==> config.mk <==
export PLATFORM = ihp-sg13g2
export DESIGN_NAME = sram_array_ctrl
export DESIGN_NICKNAME = d
export VERILOG_FILES = /design/src/rtl/sram_array_ctrl.sv
export SDC_FILE = /design/constraint.sdc
export NUM_CORES = 1
export LEC_CHECK = 0
export BUFFER_PORTS_ARGS = -buffer_cell sg13g2_buf_2
export CAP_MARGIN = 0
export CORE_UTILIZATION = 40
export CTS_CLUSTER_DIAMETER = 100
export DETAILED_ROUTE_END_ITERATION = 8
export MAX_ROUTING_LAYER = Metal4
export PLACE_DENSITY = 0.66
export SYNTH_ARGS = -nofsm -noshare
export SYNTH_HDL_FRONTEND = slang
export SYNTH_SLANG_ARGS = --single-unit
==> constraint.sdc <==
create_clock -name clk -period 1 [get_ports clk]
set_input_delay 0 -clock clk [delete_from_list [all_inputs] [get_ports clk]]
set_output_delay 0 -clock clk [all_outputs]
set_load 0.005 [all_outputs]
==> src/rtl/sram_array_ctrl.sv <==
// sram_array_ctrl
//   Synchronous single-port SRAM array with a built-in controller. After reset,
//   or when clr is sampled while idle, a clear sweep writes zero to every word,
//   one word per cycle. Requests are accepted only while ready=1. Reads are
//   registered and return data one cycle after the request, marked by a
//   single-cycle data_valid strobe.
//
//   Optional build macro: SRAM_ARRAY_PARITY_EN
//     Each word stores one extra parity bit, and reads report parity_err.
//     With the macro undefined there is no parity storage, parity_err is
//     always 0 and inj_par_err is ignored.
//
//   Ports:
//     clk          system clock; all state changes on the rising edge
//     rst          asynchronous active-high reset
//     Row_select   access request; accepted only when ready=1
//     Write_enable 1 = write, 0 = read; sampled together with Row_select
//     addr         word address (ADDR_WIDTH bits)
//     data_in      write data (DATA_WIDTH bits)
//     clr          starts a clear sweep when sampled while idle
//     inj_par_err  inverts the stored parity bit on this write (parity build only)
//     data_out     registered read data; holds the last value read
//     data_valid   one-cycle strobe; data_out was updated this cycle
//     ready        controller is accepting requests
//     init_done    whole array cleared since the last reset or clr
//     parity_err   parity mismatch on the read being presented
module sram_array_ctrl #(
    parameter int DATA_WIDTH = 8,
    parameter int ADDR_WIDTH = 4
) (
    input  logic                  clk,
    input  logic                  rst,
    input  logic                  Row_select,
    input  logic                  Write_enable,
    input  logic [ADDR_WIDTH-1:0] addr,
    input  logic [DATA_WIDTH-1:0] data_in,
    input  logic                  clr,
    input  logic                  inj_par_err,
    output logic [DATA_WIDTH-1:0] data_out,
    output logic                  data_valid,
    output logic                  ready,
    output logic                  init_done,
    output logic                  parity_err
);

    localparam int DEPTH = 1 << ADDR_WIDTH;

    typedef enum logic [0:0] {
        ST_CLEAR = 1'b0,
        ST_IDLE  = 1'b1
    } state_t;

    // Even parity over one data word.
    function automatic logic calc_parity(input logic [DATA_WIDTH-1:0] data);
        return ^data;
    endfunction

    state_t                state_r;
    state_t                state_nxt_s;
    logic [ADDR_WIDTH-1:0] clr_cnt_r;
    logic [ADDR_WIDTH-1:0] clr_cnt_nxt_s;

    logic [DATA_WIDTH-1:0] mem_r [DEPTH];

    logic                  accept_s;
    logic                  rd_accept_s;
    logic                  wr_accept_s;
    logic                  mem_we_s;
    logic [ADDR_WIDTH-1:0] mem_addr_s;
    logic [DATA_WIDTH-1:0] mem_wdata_s;
    logic                  rd_par_err_s;

    logic [DATA_WIDTH-1:0] data_out_r;
    logic                  data_valid_r;
    logic                  ready_r;
    logic                  init_done_r;
    logic                  parity_err_r;

    // State register and clear-sweep counter.
    always_ff @(posedge clk or posedge rst) begin
        if (rst) begin
            state_r   <= ST_CLEAR;
            clr_cnt_r <= {ADDR_WIDTH{1'b0}};
        end else begin
            state_r   <= state_nxt_s;
            clr_cnt_r <= clr_cnt_nxt_s;
        end
    end

    // Next-state logic: the sweep leaves CLEAR on the cycle that writes the last
    // word; the counter then wraps to 0 by itself. clr only matters when idle.
    always_comb begin
        state_nxt_s   = state_r;
        clr_cnt_nxt_s = clr_cnt_r;
        case (state_r)
            ST_CLEAR: begin
                clr_cnt_nxt_s = clr_cnt_r + ADDR_WIDTH'(1'b1);
                if (clr_cnt_r == {ADDR_WIDTH{1'b1}}) begin
                    state_nxt_s = ST_IDLE;
                end else begin
                    state_nxt_s = ST_CLEAR;
                end
            end
            ST_IDLE: begin
                if (clr) begin
                    state_nxt_s   = ST_CLEAR;
                    clr_cnt_nxt_s = {ADDR_WIDTH{1'b0}};
                end else begin
                    state_nxt_s   = ST_IDLE;
                    clr_cnt_nxt_s = clr_cnt_r;
                end
            end
            default: begin
                state_nxt_s   = ST_CLEAR;
                clr_cnt_nxt_s = {ADDR_WIDTH{1'b0}};
            end
        endcase
    end

    // Request acceptance: clr has priority and drops a same-cycle request.
    always_comb begin
        accept_s    = (state_r == ST_IDLE) && Row_select && !clr;
        wr_accept_s = accept_s && Write_enable;
        rd_accept_s = accept_s && !Write_enable;
    end

    // The single memory port is driven by the sweep in CLEAR, and by the
    // requester otherwise.
    always_comb begin
        mem_we_s    = 1'b0;
        mem_addr_s  = addr;
        mem_wdata_s = data_in;
        if (state_r == ST_CLEAR) begin
            mem_we_s    = 1'b1;
            mem_addr_s  = clr_cnt_r;
            mem_wdata_s = {DATA_WIDTH{1'b0}};
        end else begin
            mem_we_s    = wr_accept_s;
            mem_addr_s  = addr;
            mem_wdata_s = data_in;
        end
    end

    // Storage array. It has no reset; its contents are defined by the sweep.
    always_ff @(posedge clk) begin
        if (mem_we_s) begin
            mem_r[mem_addr_s] <= mem_wdata_s;
        end
    end

`ifdef SRAM_ARRAY_PARITY_EN
    logic par_mem_r [DEPTH];
    logic mem_wpar_s;

    // Parity to store: 0 during the sweep (consistent with zero data),
    // otherwise the data parity, optionally inverted to inject an error.
    always_comb begin
        mem_wpar_s = 1'b0;
        if (state_r == ST_CLEAR) begin
            mem_wpar_s = 1'b0;
        end else begin
            mem_wpar_s = calc_parity(data_in) ^ inj_par_err;
        end
    end

    // Parity bit storage, written alongside the data word.
    always_ff @(posedge clk) begin
        if (mem_we_s) begin
            par_mem_r[mem_addr_s] <= mem_wpar_s;
        end
    end

    assign rd_par_err_s = calc_parity(mem_r[addr]) ^ par_mem_r[addr];
`else
    logic unused_inj_par_err_s;
    assign unused_inj_par_err_s = inj_par_err;
    assign rd_par_err_s         = 1'b0;
`endif

    // Registered outputs. ready/init_done follow the next state, so they match
    // the state register. data_out holds its value unless a read is accepted.
    always_ff @(posedge clk or posedge rst) begin
        if (rst) begin
            data_out_r   <= {DATA_WIDTH{1'b0}};
            data_valid_r <= 1'b0;
            ready_r      <= 1'b0;
            init_done_r  <= 1'b0;
            parity_err_r <= 1'b0;
        end else begin
            data_valid_r <= rd_accept_s;
            parity_err_r <= rd_accept_s ? rd_par_err_s : 1'b0;
            ready_r      <= (state_nxt_s == ST_IDLE);
            init_done_r  <= (state_nxt_s == ST_IDLE);
            if (rd_accept_s) begin
                data_out_r <= mem_r[addr];
            end
        end
    end

    assign data_out   = data_out_r;
    assign data_valid = data_valid_r;
    assign ready      = ready_r;
    assign init_done  = init_done_r;
    assign parity_err = parity_err_r;

endmodule

# == Word level (Yosys, flattened, before mapping) ==
# Memories as Yosys holds them, arrays and structs flattened. A register that Yosys moved wholly into a read port is not among the register bits.
# Cells that the tools add are included.
# totals
ff_bits,6
ramBits,128
input_bits,18
out_inout_bits,12
word_cells,24
memories,1
# memory_table
name,words,width,read_ports,rd_clocked_by_memory_dff,wr,line,source
mem_r,16,8,1,1,1,63,logic [DATA_WIDTH-1:0] mem_r [DEPTH];
# op_classes
addsub,1
eq_ne,2
muxes,10
bitwise,1
reduce_logical,6
# ops
cell,n
$mux 4,2
$mux 8,1
$pmux 4 s2,1
$mux 1,5
$add 4x1->4 const B,1
$eq 4x4->1 const B,1
$logic_and 1x1->1,4
$logic_not 1->1,2
$ne 2x2->1 const B,1
$pmux 1 s2,1
$not 1->1,1

# == Logic depth before layout (Yosys ltp) ==
# Gate-level depths: netlist of run 1.
# logic_depth
word_depth,6
ltp_mapped,8
mapped_depth_nobuf,6

# == Worst setup path after synthesis of run 1 ==
# Ideal clock, no wire load.
# synth_timing
kind,reg2reg
start,reg init_done (netlist name)
end,mem mem_r[12][7]
setup_time_ns,0.118
arrival_ns,0.943
required_time_ns,0.882
slack_ns,-0.061
path_stages_with_launch,8
path_buffers,2
period_less_slack_ns,1.061
cell_sequence,dfrbpq_1 -> buf_8 -> nand2b_1 -> o21ai_1 -> nor2b_2 -> nand2_2 -> buf_8 -> mux2_1
# synth_lines
element,line
"end, declared",63

==> metrics.md, run 1 <==
| Metric | Value |
|---|---|
| Maximum fanout count along the critical path | `7` |
| Max-fanout violation count | `1` |
| Hold Path Depth | `4` |
| Final core occ | `between 50 and 60%` |
| Metal2 wire length | `13,400 µm` |
| Die height | `213 µm` |
| Vias in the first global route | `slightly below 5,000` |
| Max-cap violations | `0` |
| Power density over cell area | `1340 nW/µm²` |
| Synth unique cells | `30` |
| Clock transition at path regs | `approximately 0.030 ns` |
| Post-detail-place hpwl | `roughly 17,000 µm` |
| Router iterations before antenna repair | `4` |
| Instance count of the mapped netlist | `499` |
| Setup slack after layout | `-0.172 ns` |
| Post-detailed-route count of antenna-violating nets | `0` |
| Violations in the final reports | `fanout limit, setup timing` |
| Total length of routed Metal4 wires | `469 µm` |
| Synth-to-layout area growth | `26.9%` |
| # Taps | `0` |
| Critical Path RT | `around 1.3 ns` |
| Post-route non-filler standard cell count | `between 700 and 800` |
| Worst min-delay path category | `in2reg` |
| Top-area cell type share of the netlist area | `54.6%` |
| Horizontal extent of the die | `213 µm` |
| Worst IR Drop VDD | `8.85 mV` |
| Number of antenna repair diodes | `0` |
| Global-route wire length before repair | `roughly 35,000 µm` |
| Effective utilization at floorplan | `41.1%` |
| Number of cells traversed by the worst register-to-register path | `7` |
| Cells taking the most area after synthesis | `dfrbpq_1 55%, mux2_1 22%, mux4_1 7.2%, buf_8 4.8%, buf_4 1.7%` |
| Layout cell share with drive strength beyond 1 | `22.4%` |
| Worst slew slack as a fraction of its limit | `between 90% and 100%` |
| Yosys warnings | `1` |
| Placed Instances | `around 690` |
| Share of the yosys chip area belonging to registers | `54.6%` |
| I/O pin cnt | `30` |
| Number of antenna violations at the first check in global routing | `0` |
| Number of vias per cell after detailed routing | `between 5 and 6` |
| Pin count of the biggest net entering global routing | `17` |
| Count of pins over their slew limit | `0` |
| Clock sinks | `142` |
| Wirelength, routed | `23,300 µm` |
| # setup viols final | `136` |
| Total Die Area | `approximately 46,000 µm²` |
| Clock latency of the later-clocked register in the worst-skew pair | `0.37 ns` |
| Slew at the pin closest to its max-slew limit | `0.211 ns` |
| Outcome | `complete, but fails checks` |
| Port Buf Inserts | `27` |
| # rows | `46` |
| Clock tree from TritonCTS | `done` |
| Wire length on Metal3 | `9450 µm` |
| Final count of hold timing violations | `0` |
| Final hold slack | `between 0.03 and 0.04 ns` |
| Total track usage | `9.69%` |
| Share of the clock period used by the worst path after layout | `117%` |
| Period minus WS final | `between 1 and 1.5 ns` |
| Root buffer selected by CTS | `buf_8` |
| Critical path endpoint category | `register` |
| Maximum clock rate | `0.853 GHz` |
| Core footprint | `31,000 µm²` |
| Leading cell types in the layout, fill and taps excluded | `151 x mux2_1, 141 x dfrbpq_1, 128 x tiehi, 73 x buf_8, 45 x buf_2` |
| RSZ-0062 raised after global routing | `yes` |
| Leading cell type in the layout, fill and taps excluded | `mux2_1` |
| Avg Synthesized Cell Area | `25.5 µm²` |
| Post-DR wirelength/cell | `30.4 µm` |
| Standby leakage power | `1.06 µW` |
| Drc violations | `0` |
| Number of H-tree levels | `5` |
| Cell type with the largest total area after synthesis | `dfrbpq_1` |
| Routability cong. | `around 0.57` |
| Final net count | `774` |
| Post-placement worst setup slack | `-0.130 ns` |
| Vias after detailed routing | `4,472` |
| CP arrival | `1.42 ns` |
| Crit Path Class | `reg2reg` |
| Launching element type of the critical path | `register` |
| Deepest clock path buffer count | `3` |
| Iteration-0 DRC Markers | `235` |
| Final setup skew | `0.00570 ns` |
| Post-Synthesis Cell Area | `12,700 µm²` |
| Number of buffers inserted during clock tree synthesis | `49` |
| Congestion Overflow GR | `0` |
| Flip-flop and latch count after synthesis | `approximately 140` |
| TNS Setup | `-13.26 ns` |
==> repair_timing <==
action                     4_1_cts  5_1_grt
hold buffers                     6        1
setup endpoints to repair      137      138
pin swaps                        7        9
gates resized for setup         28        8
hold endpoints to repair        14        1
setup buffers                    5        3
==> final timing paths <==
path	from	end	slack [ns]
min	data_in[5]	mem_r[15][5]$_DFFE_PP_	0.04
min in group asynchronous	rst	clr_cnt_r[1]$_DFFE_PP0P_	0.38
max in group asynchronous	rst	data_out[5]$_DFFE_PP0P_	0.40
max	init_done$_DFF_PP0_	mem_r[2][0]$_DFFE_PP_	-0.17
max reg2reg	init_done$_DFF_PP0_	mem_r[2][0]$_DFFE_PP_	-0.17
min reg2reg	data_out[0]$_DFFE_PP0P_	data_out[0]$_DFFE_PP0P_	0.30
==> cell usage after synthesis (all sizes together) <==
master and instances:
nand3 3, inv 7, tiehi 1, a22oi 6, nor2 5, nor3 1, and3 1, buf 54
a221oi 2, tielo 1, mux4 24, nor2b 7, and2 19, nand4 2, a21o 1, mux2 152
o21ai 20, or2 1, nand2 22, dfrbpq 142, a21oi 13, nand2b 11, nand3b 4
==> cells by family (layout without fill, tap and decap cells) <==
kind of cell	after synthesis	after routing	synth area share, %
DFF	142	142	54.6
buffers and inverters	61	203	7.72
muxes	176	176	28.8
and+or+nand+nor	76	76	5.53
AOI/OAI and AO/OA	42	42	3.19
other	2	129	0.114
==> power breakdown <==
group / switching, µW / internal, µW
sequential: 575 / 9890
clock: 2060 / 4780
combinational: 1700 / 2610
total: 4340 / 17300
==> cell type report <==
class	count	area, µm²
fillers	1599	14800
repair buffers	133	1810
multi-input cells	294	4830
inverters	7	47.2
clock buffers	49	1500
tie cells	129	936
flip-flops and latches	142	6960
clock inverters	14	76.2
==> flip-flops by register name (all words and copies together), names as in the netlist <==
name        count
clr_cnt_r       4
data_out        8
data_valid      1
init_done       1
mem_r         128
==> per-stage QoR <==
step,total power (µW),cell area [µm²]
2_1_floorplan,13600,13700
6_report,21600,16200
4_1_cts,21600,16100
3_3_place_gp,14500,14200
5_1_grt,22400,16200
3_5_place_dp,14600,14200
==> worst max-delay path: stages, from the launching register on <==
cell and delay [ns]:
dfrbpq_2 0.21, buf_8 0.09, nand2b_1 0.08, o21ai_1 0.06, nor2b_2 0.22, nand2_2 0.12
buf_8 0.12, mux2_1 0.14
==> layer usage <==
layer,share of wire [%],up-vias,global-route usage (%)
Metal5,0,-,-
Metal4,2.0,0,0.126
Metal3,41,81,10.3
Metal2,57,2080,18.5
Metal1,-,2311,-
No activity file was read; power rests on OpenSTA's default activity.
==> inputs of run 2 (changes only) <==
CORE_ASPECT_RATIO = 0.6   (was unset)
HOLD_SLACK_MARGIN = 0.08   (was unset)
SKIP_CTS_REPAIR_TIMING = 1   (was unset)
==> run 2 against run 1 <==
Against the previous run:
- the flow still finishes with violations (fanout limit, setup timing)
- final cell count rose by 0.39%
- design area up 0.17%
- clock skew decreased by 0.00070 ns
- first-iteration DRC count down 37%
- count of clock-buffer cells in the layout did not move
- via count fell by 1.9%
- setup slack improved by 0.020 ns
- wire length rose by 3.0%
- global-route usage down 0.077 points
- non-clock buffer count is 3 higher
==> metrics.md, run 2 (synthesis gave the netlist of run 1 again) <==
| Metric | Value |
|---|---|
| Maximum fanout count along the critical path | `8 (+1)` |
| Slew at the pin closest to its max-slew limit | `0.277 ns (+0.0654 ns)` |
| Max-cap violations | `0 (unchanged)` |
| Largest register FFs | `128 (unchanged)` |
| Number of gates on the worst path with buffers counted | `9 (+2)` |
| Port Buf Inserts | `27 (unchanged)` |
| CP arrival | `1.40 ns (-0.02 ns)` |
| Leading cell types in the layout, fill and taps excluded | `151 x mux2_1, 141 x dfrbpq_1, 128 x tiehi, 66 x buf_8, 42 x buf_2` |
| Final hold slack | `0.0701 ns (+0.0344 ns)` |
| Final count of hold timing violations | `0 (unchanged)` |
| Clock transition at path regs | `0.03 ns (about the same)` |
| Pin count of the biggest net entering global routing | `17 (unchanged)` |
| Power density over cell area | `1340 nW/µm² (about the same)` |
| Launching element type of the critical path | `register` |
| Number of vias per cell after detailed routing | `5.69 (-2.2%)` |
| Metal2 wire length | `11,800 µm (-12%)` |
| Hold Path Depth | `4 (unchanged)` |
| Drc violations | `0 (unchanged)` |
| Number of cells traversed by the worst register-to-register path | `9 (+2)` |
| Share of the clock period used by the worst path after layout | `115% (-2.0 points)` |
| Post-detailed-route count of antenna-violating nets | `0 (unchanged)` |
| Wire length on Metal3 | `11,900 µm (+26%)` |
| Count of pins over their slew limit | `0 (unchanged)` |
| Clock tree from TritonCTS | `done` |
| Vias in the first global route | `4,918 (+1.9%)` |
| Finished layout cell area | `16,200 µm² (+0.17%)` |
| Critical Path RT | `1.24 ns (about the same)` |
| # setup viols final | `135 (-0.74%)` |
| Deepest clock path buffer count | `3 (unchanged)` |
| Congestion Overflow GR | `0 (unchanged)` |
| Layout cell share with drive strength beyond 1 | `21.7% (-0.74 points)` |
| # Taps | `0 (unchanged)` |
| Root buffer selected by CTS | `buf_8` |
| Number of H-tree levels | `5 (unchanged)` |
| Worst min-delay path category | `in2reg` |
| Core footprint | `31,300 µm² (+1.0%)` |
| Period minus WS final | `1.15 ns (-0.0199 ns)` |
| Routability cong. | `0.551 (-3.1%)` |
| Power consumption | `21,700 µW (+0.20%)` |
| Area after DPL | `14,300 µm² (+0.31%)` |
| Worst slew slack as a fraction of its limit | `89.0% (-2.6 points)` |
| Number of filler instances in the final layout | `1,640 (+2.6%)` |
| Iteration-0 DRC Markers | `149 (-37%)` |
| Setup slack after layout | `-0.152 ns (+0.0199 ns)` |
| Die height | `173 µm (-19%)` |
| Clock sinks | `142 (unchanged)` |
| Slowest stage delay, CP | `0.23 ns (about the same)` |
| Effective utilization at floorplan | `40.7% (-0.42 points)` |
| Maximum clock rate | `0.868 GHz (+1.7%)` |
| Crit Path Class | `reg2reg` |
| TNS Setup | `-13.31 ns (-0.0541 ns)` |
| Router iterations before antenna repair | `4 (unchanged)` |
| Wirelength, routed | `24,000 µm (+3.0%)` |
| Library cell contributing the largest single delay on the critical path | `dfrbpq_2` |
| Total Die Area | `46,000 µm² (+0.90%)` |
| Total length of routed Metal4 wires | `236 µm (-50%)` |
| Standby leakage power | `1.08 µW (+1.6%)` |
| Synth-to-layout area growth | `27.1%` |
| Global-route wire length before repair | `36,400 µm (+2.9%)` |
| Final net count | `777 (+0.39%)` |
| Number of buffers and inverters on the critical path | `5 (+3)` |
| Largest delay contributor family on the critical path | `buffers and inverters` |
| Register with the most flip-flops | `mem_r` |
| Number of buffers inserted during clock tree synthesis | `49 (unchanged)` |
| Cells traversed along the worst timing path | `buf_8 -> buf_2 -> nand3_1 -> o21ai_1 -> buf_1 -> buf_1 -> nand2_2 -> buf_8 -> mux2_1` |
| Violations in the final reports | `fanout limit, setup timing` |
| Max-fanout violation count | `1 (unchanged)` |
| RSZ-0062 raised after global routing | `yes` |
| Worst IR Drop VDD | `41.3 mV (+370%)` |
| Post-DR wirelength/cell | `31.2 µm (+2.6%)` |
| Final setup skew | `0.00500 ns (-0.000702 ns)` |
| I/O pin cnt | `30 (unchanged)` |
| Total track usage | `9.61% (-0.077 points)` |
| Number of antenna repair diodes | `0 (unchanged)` |
| Post-detail-place hpwl | `17,900 µm (+6.0%)` |
| Clock latency of the later-clocked register in the worst-skew pair | `0.37 ns (about the same)` |
| # rows | `36 (-22%)` |
| Critical path endpoint category | `register` |
| Leading cell type in the layout, fill and taps excluded | `mux2_1` |
| Vias after detailed routing | `4,389 (-1.9%)` |
| Post-placement worst setup slack | `-0.136 ns (-0.00607 ns)` |
| Number of antenna violations at the first check in global routing | `0 (unchanged)` |
| Horizontal extent of the die | `265 µm (+24%)` |
| Outcome | `complete, but fails checks` |
[run 2: report_power, final]
| group | internal (µW) | switching, µW | total [µW] |
|---|---|---|---|
| logic | 2610 | 1730 | 4340 |
| clock network | 4780 | 2080 | 6860 |
| registers | 9890 | 571 | 10500 |
[run 2: worst reg2reg max path, stage by stage, from the launching register on]
cell	delay [ns]
dfrbpq_2	0.23
buf_8	0.10
buf_2	0.07
nand3_1	0.07
o21ai_1	0.07
buf_1	0.10
buf_1	0.07
nand2_2	0.08
buf_8	0.11
mux2_1	0.13
[run 2: worst paths after layout]
kind / startpoint / endpoint / slack [ns]
max: init_done$_DFF_PP0_ / mem_r[10][1]$_DFFE_PP_ / -0.15
min: data_in[4] / mem_r[5][4]$_DFFE_PP_ / 0.07
max reg2reg: init_done$_DFF_PP0_ / mem_r[10][1]$_DFFE_PP_ / -0.15
min reg2reg: data_out[5]$_DFFE_PP0P_ / data_out[5]$_DFFE_PP0P_ / 0.31
max in group asynchronous: rst / data_out[6]$_DFFE_PP0P_ / 0.80
min in group asynchronous: rst / init_done$_DFF_PP0_ / 0.08
[run 2: cell type report]
cell class,count,area (µm²),area share (%)
tie cells,129,936,5.78
repair buffers,136,1830,11.3
inverters,7,47.2,0.291
flip-flops and latches,142,6960,43.0
clock buffers,49,1500,9.29
clock inverters,14,76.2,0.471
multi-input cells,294,4830,29.8
[run 2: per-stage QoR]
stage / std cells / util (%)
global route: 771 / 51.7
finish: 771 / 51.7
floorplan: 626 / -
global placement: 693 / 45.7
detailed placement: 693 / 45.7
CTS: 756 / 50.7
[run 2: per-layer routing]
metal / up-vias / part of all wire (%) / track usage [%]
Metal1: 2309 / - / -
Metal2: 2041 / 49 / 15.2
Metal3: 39 / 50 / 12.8
Metal4: 0 / 0.98 / 0
Metal5: - / 0 / -
==> inputs of run 3 (changes only) <==
PLACE_DENSITY = 0.6   (was 0.66)
clock period = 1.2 ns   (was 1 ns; I/O delays follow)
==> run 3 against run 2 <==
Against the previous run:
- the run still ends with fanout limit, setup timing unresolved
- final cell count down 2.9%
- maximum frequency down 4.7%
- clock power down 17%
- critical path depth down 2
- via count down 2.0%
- critical path type unchanged
- largest power group unchanged
==> metrics.md, run 3 (synthesis gave the netlist of run 1 again) <==
| Metric | Value |
|---|---|
| Port Buf Inserts | `27 (unchanged)` |
| Clock latency of the later-clocked register in the worst-skew pair | `0.36 ns (about the same)` |
| Number of filler instances in the final layout | `1,677 (+2.3%)` |
| Worst min-delay path endpoint | `data_out[7]$_DFFE_PP0P_` |
| Number of antenna repair diodes | `0 (unchanged)` |
| Number of vias per cell after detailed routing | `5.74 (+0.85%)` |
| Post-placement worst setup slack | `-0.0227 ns (+0.113 ns)` |
| Wirelength, routed | `23,100 µm (-4.0%)` |
| Crit Path Class | `reg2reg` |
| I/O pin cnt | `30 (unchanged)` |
| Router iterations before antenna repair | `4 (unchanged)` |
| Vias in the first global route | `4,851 (-1.4%)` |
| Clock sinks | `142 (unchanged)` |
| Deepest clock path buffer count | `3 (unchanged)` |
| Share of the clock period used by the worst path after layout | `101% (-14 points)` |
| Iteration-0 DRC Markers | `130 (-13%)` |
| Register with the most flip-flops | `mem_r` |
| Root buffer selected by CTS | `buf_8` |
| Power consumption | `17,900 µW (-17%)` |
| Number of H-tree levels | `5 (unchanged)` |
| # setup viols final | `8 (-94%)` |
| Horizontal extent of the die | `265 µm (unchanged)` |
| Reg2reg end | `mem_r[10][3]$_DFFE_PP_` |
| CP arrival | `1.45 ns (+0.05 ns)` |
| Setup slack after layout | `-0.00899 ns (+0.143 ns)` |
| Final setup skew | `0.00591 ns (+0.000909 ns)` |
| Final count of hold timing violations | `0 (unchanged)` |
| Leading cell types in the layout, fill and taps excluded | `151 x mux2_1, 141 x dfrbpq_1, 128 x tiehi, 62 x buf_8, 43 x buf_2` |
| Maximum clock rate | `0.827 GHz (-4.7%)` |
| Post-detail-place hpwl | `16,900 µm (-5.6%)` |
| Startpoint of the lowest-slack register-to-register path | `init_done$_DFF_PP0_` |
| Hold Path Depth | `5 (+1)` |
| Synth-to-layout area growth | `24.3%` |
| Core footprint | `31,300 µm² (unchanged)` |
| Slew at the pin closest to its max-slew limit | `0.256 ns (-0.0204 ns)` |
| Number of buffers inserted during clock tree synthesis | `49 (unchanged)` |
| Final net count | `755 (-2.8%)` |
| Pin count of the biggest net entering global routing | `17 (unchanged)` |
| Startpoint of the lowest-slack hold path | `Write_enable` |
| Worst slew slack as a fraction of its limit | `89.8% (+0.82 points)` |
| Period minus WS final | `1.21 ns (+0.0567 ns)` |
| Global-route wire length before repair | `35,400 µm (-2.7%)` |
| Launching element type of the critical path | `register` |
| Post-detailed-route count of antenna-violating nets | `0 (unchanged)` |
| Layout cell share with drive strength beyond 1 | `20.3% (-1.4 points)` |
| Die height | `173 µm (unchanged)` |
| Routability cong. | `0.545 (-0.98%)` |
| Violations in the final reports | `fanout limit, setup timing` |
| Count of pins over their slew limit | `0 (unchanged)` |
| Worst min-delay path category | `in2reg` |
| RSZ-0062 raised after global routing | `yes` |
| Outcome | `complete, but fails checks` |
| Total track usage | `9.21% (-0.41 points)` |
| # rows | `36 (unchanged)` |
| Final core occ | `50.6% (-1.1 points)` |
| Area after DPL | `14,000 µm² (-2.1%)` |
| Leading cell type in the layout, fill and taps excluded | `mux2_1` |
| Register-to-register setup slack | `-0.009 ns (+0.14 ns)` |
| Max-cap violations | `0 (unchanged)` |
| Drc violations | `0 (unchanged)` |
| Congestion Overflow GR | `0 (unchanged)` |
| Effective utilization at floorplan | `40.7% (unchanged)` |
| # Taps | `0 (unchanged)` |
| Number of antenna violations at the first check in global routing | `0 (unchanged)` |
| Number of cells traversed by the worst register-to-register path | `7 (-2)` |
| Post-DR wirelength/cell | `30.8 µm (-1.1%)` |
| Standby leakage power | `1.09 µW (+1.2%)` |
| Power density over cell area | `1130 nW/µm² (-16%)` |
| Clock tree from TritonCTS | `done` |
| Maximum fanout count along the critical path | `8 (unchanged)` |
| Max-fanout violation count | `1 (unchanged)` |
| Vias after detailed routing | `4,300 (-2.0%)` |
| Finished layout cell area | `15,800 µm² (-2.2%)` |
| Critical path endpoint category | `register` |
| TNS Setup | `-0.0411 ns (+13.27 ns)` |
| Clock transition at path regs | `0.03 ns (about the same)` |
| Total Die Area | `46,000 µm² (unchanged)` |
| Largest register FFs | `128 (unchanged)` |
| Critical Path RT | `1.44 ns (+0.20 ns)` |
| Worst IR Drop VDD | `37.6 mV (-8.9%)` |
[run 3: worst max-delay path: stages, from the launching register on]
cell and delay [ns]:
dfrbpq_2 0.22, buf_1 0.09, nand2_1 0.05, o21ai_1 0.14, nor2b_2 0.23, nand2_2 0.10
buf_8 0.12, mux2_1 0.14
[run 3: area by class of cell]
| type | instances | area (µm²) | share of cell area, % |
|---|---|---|---|
| inverters | 7 | 47.2 | 0.298 |
| repair buffers | 114 | 1500 | 9.49 |
| clock inverters | 14 | 76.2 | 0.481 |
| multi-input cells | 294 | 4800 | 30.4 |
| tie cells | 129 | 936 | 5.91 |
| flip-flops and latches | 142 | 6960 | 44.0 |
| clock buffers | 49 | 1500 | 9.50 |
[run 3: power by group]
group	total, µW	switching (µW)	internal [µW]
Sequential	8740	480	8260
Combinational	3440	1360	2080
Clock	5700	1720	3980
[run 3: worst max-delay path by stage]
stage | startpoint | endpoint | slack, ns | cells after the start
after floorplan | init_done$_DFF_PP0_ | mem_r[12][7]$_DFFE_PP_ | 0.14 | 7
after global placement | init_done$_DFF_PP0_ | data_out[7]$_DFFE_PP0P_ | 0.009 | 6
after detailed placement | init_done$_DFF_PP0_ | mem_r[9][2]$_DFFE_PP_ | -0.02 | 7
after CTS | init_done$_DFF_PP0_ | mem_r[9][0]$_DFFE_PP_ | -0.04 | 7
after global routing | init_done$_DFF_PP0_ | mem_r[10][2]$_DFFE_PP_ | -0.09 | 7
final | init_done$_DFF_PP0_ | mem_r[10][3]$_DFFE_PP_ | -0.009 | 7
[run 3: layer usage]
layer	global-route usage (%)	vias to the layer above	wire length [µm]
Metal4	0	0	177
Metal3	12.6	41	11800
Metal2	14.2	1982	11100
Metal1	-	2277	-
Metal5	-	-	0
[run 3: stage by stage]
step	hold WS [ns]	std cells
floorplan	0.131	626
global placement	0.224	676
detailed placement	0.236	676
CTS	-0.134	739
global route	0.0894	749
finish	0.0882	749
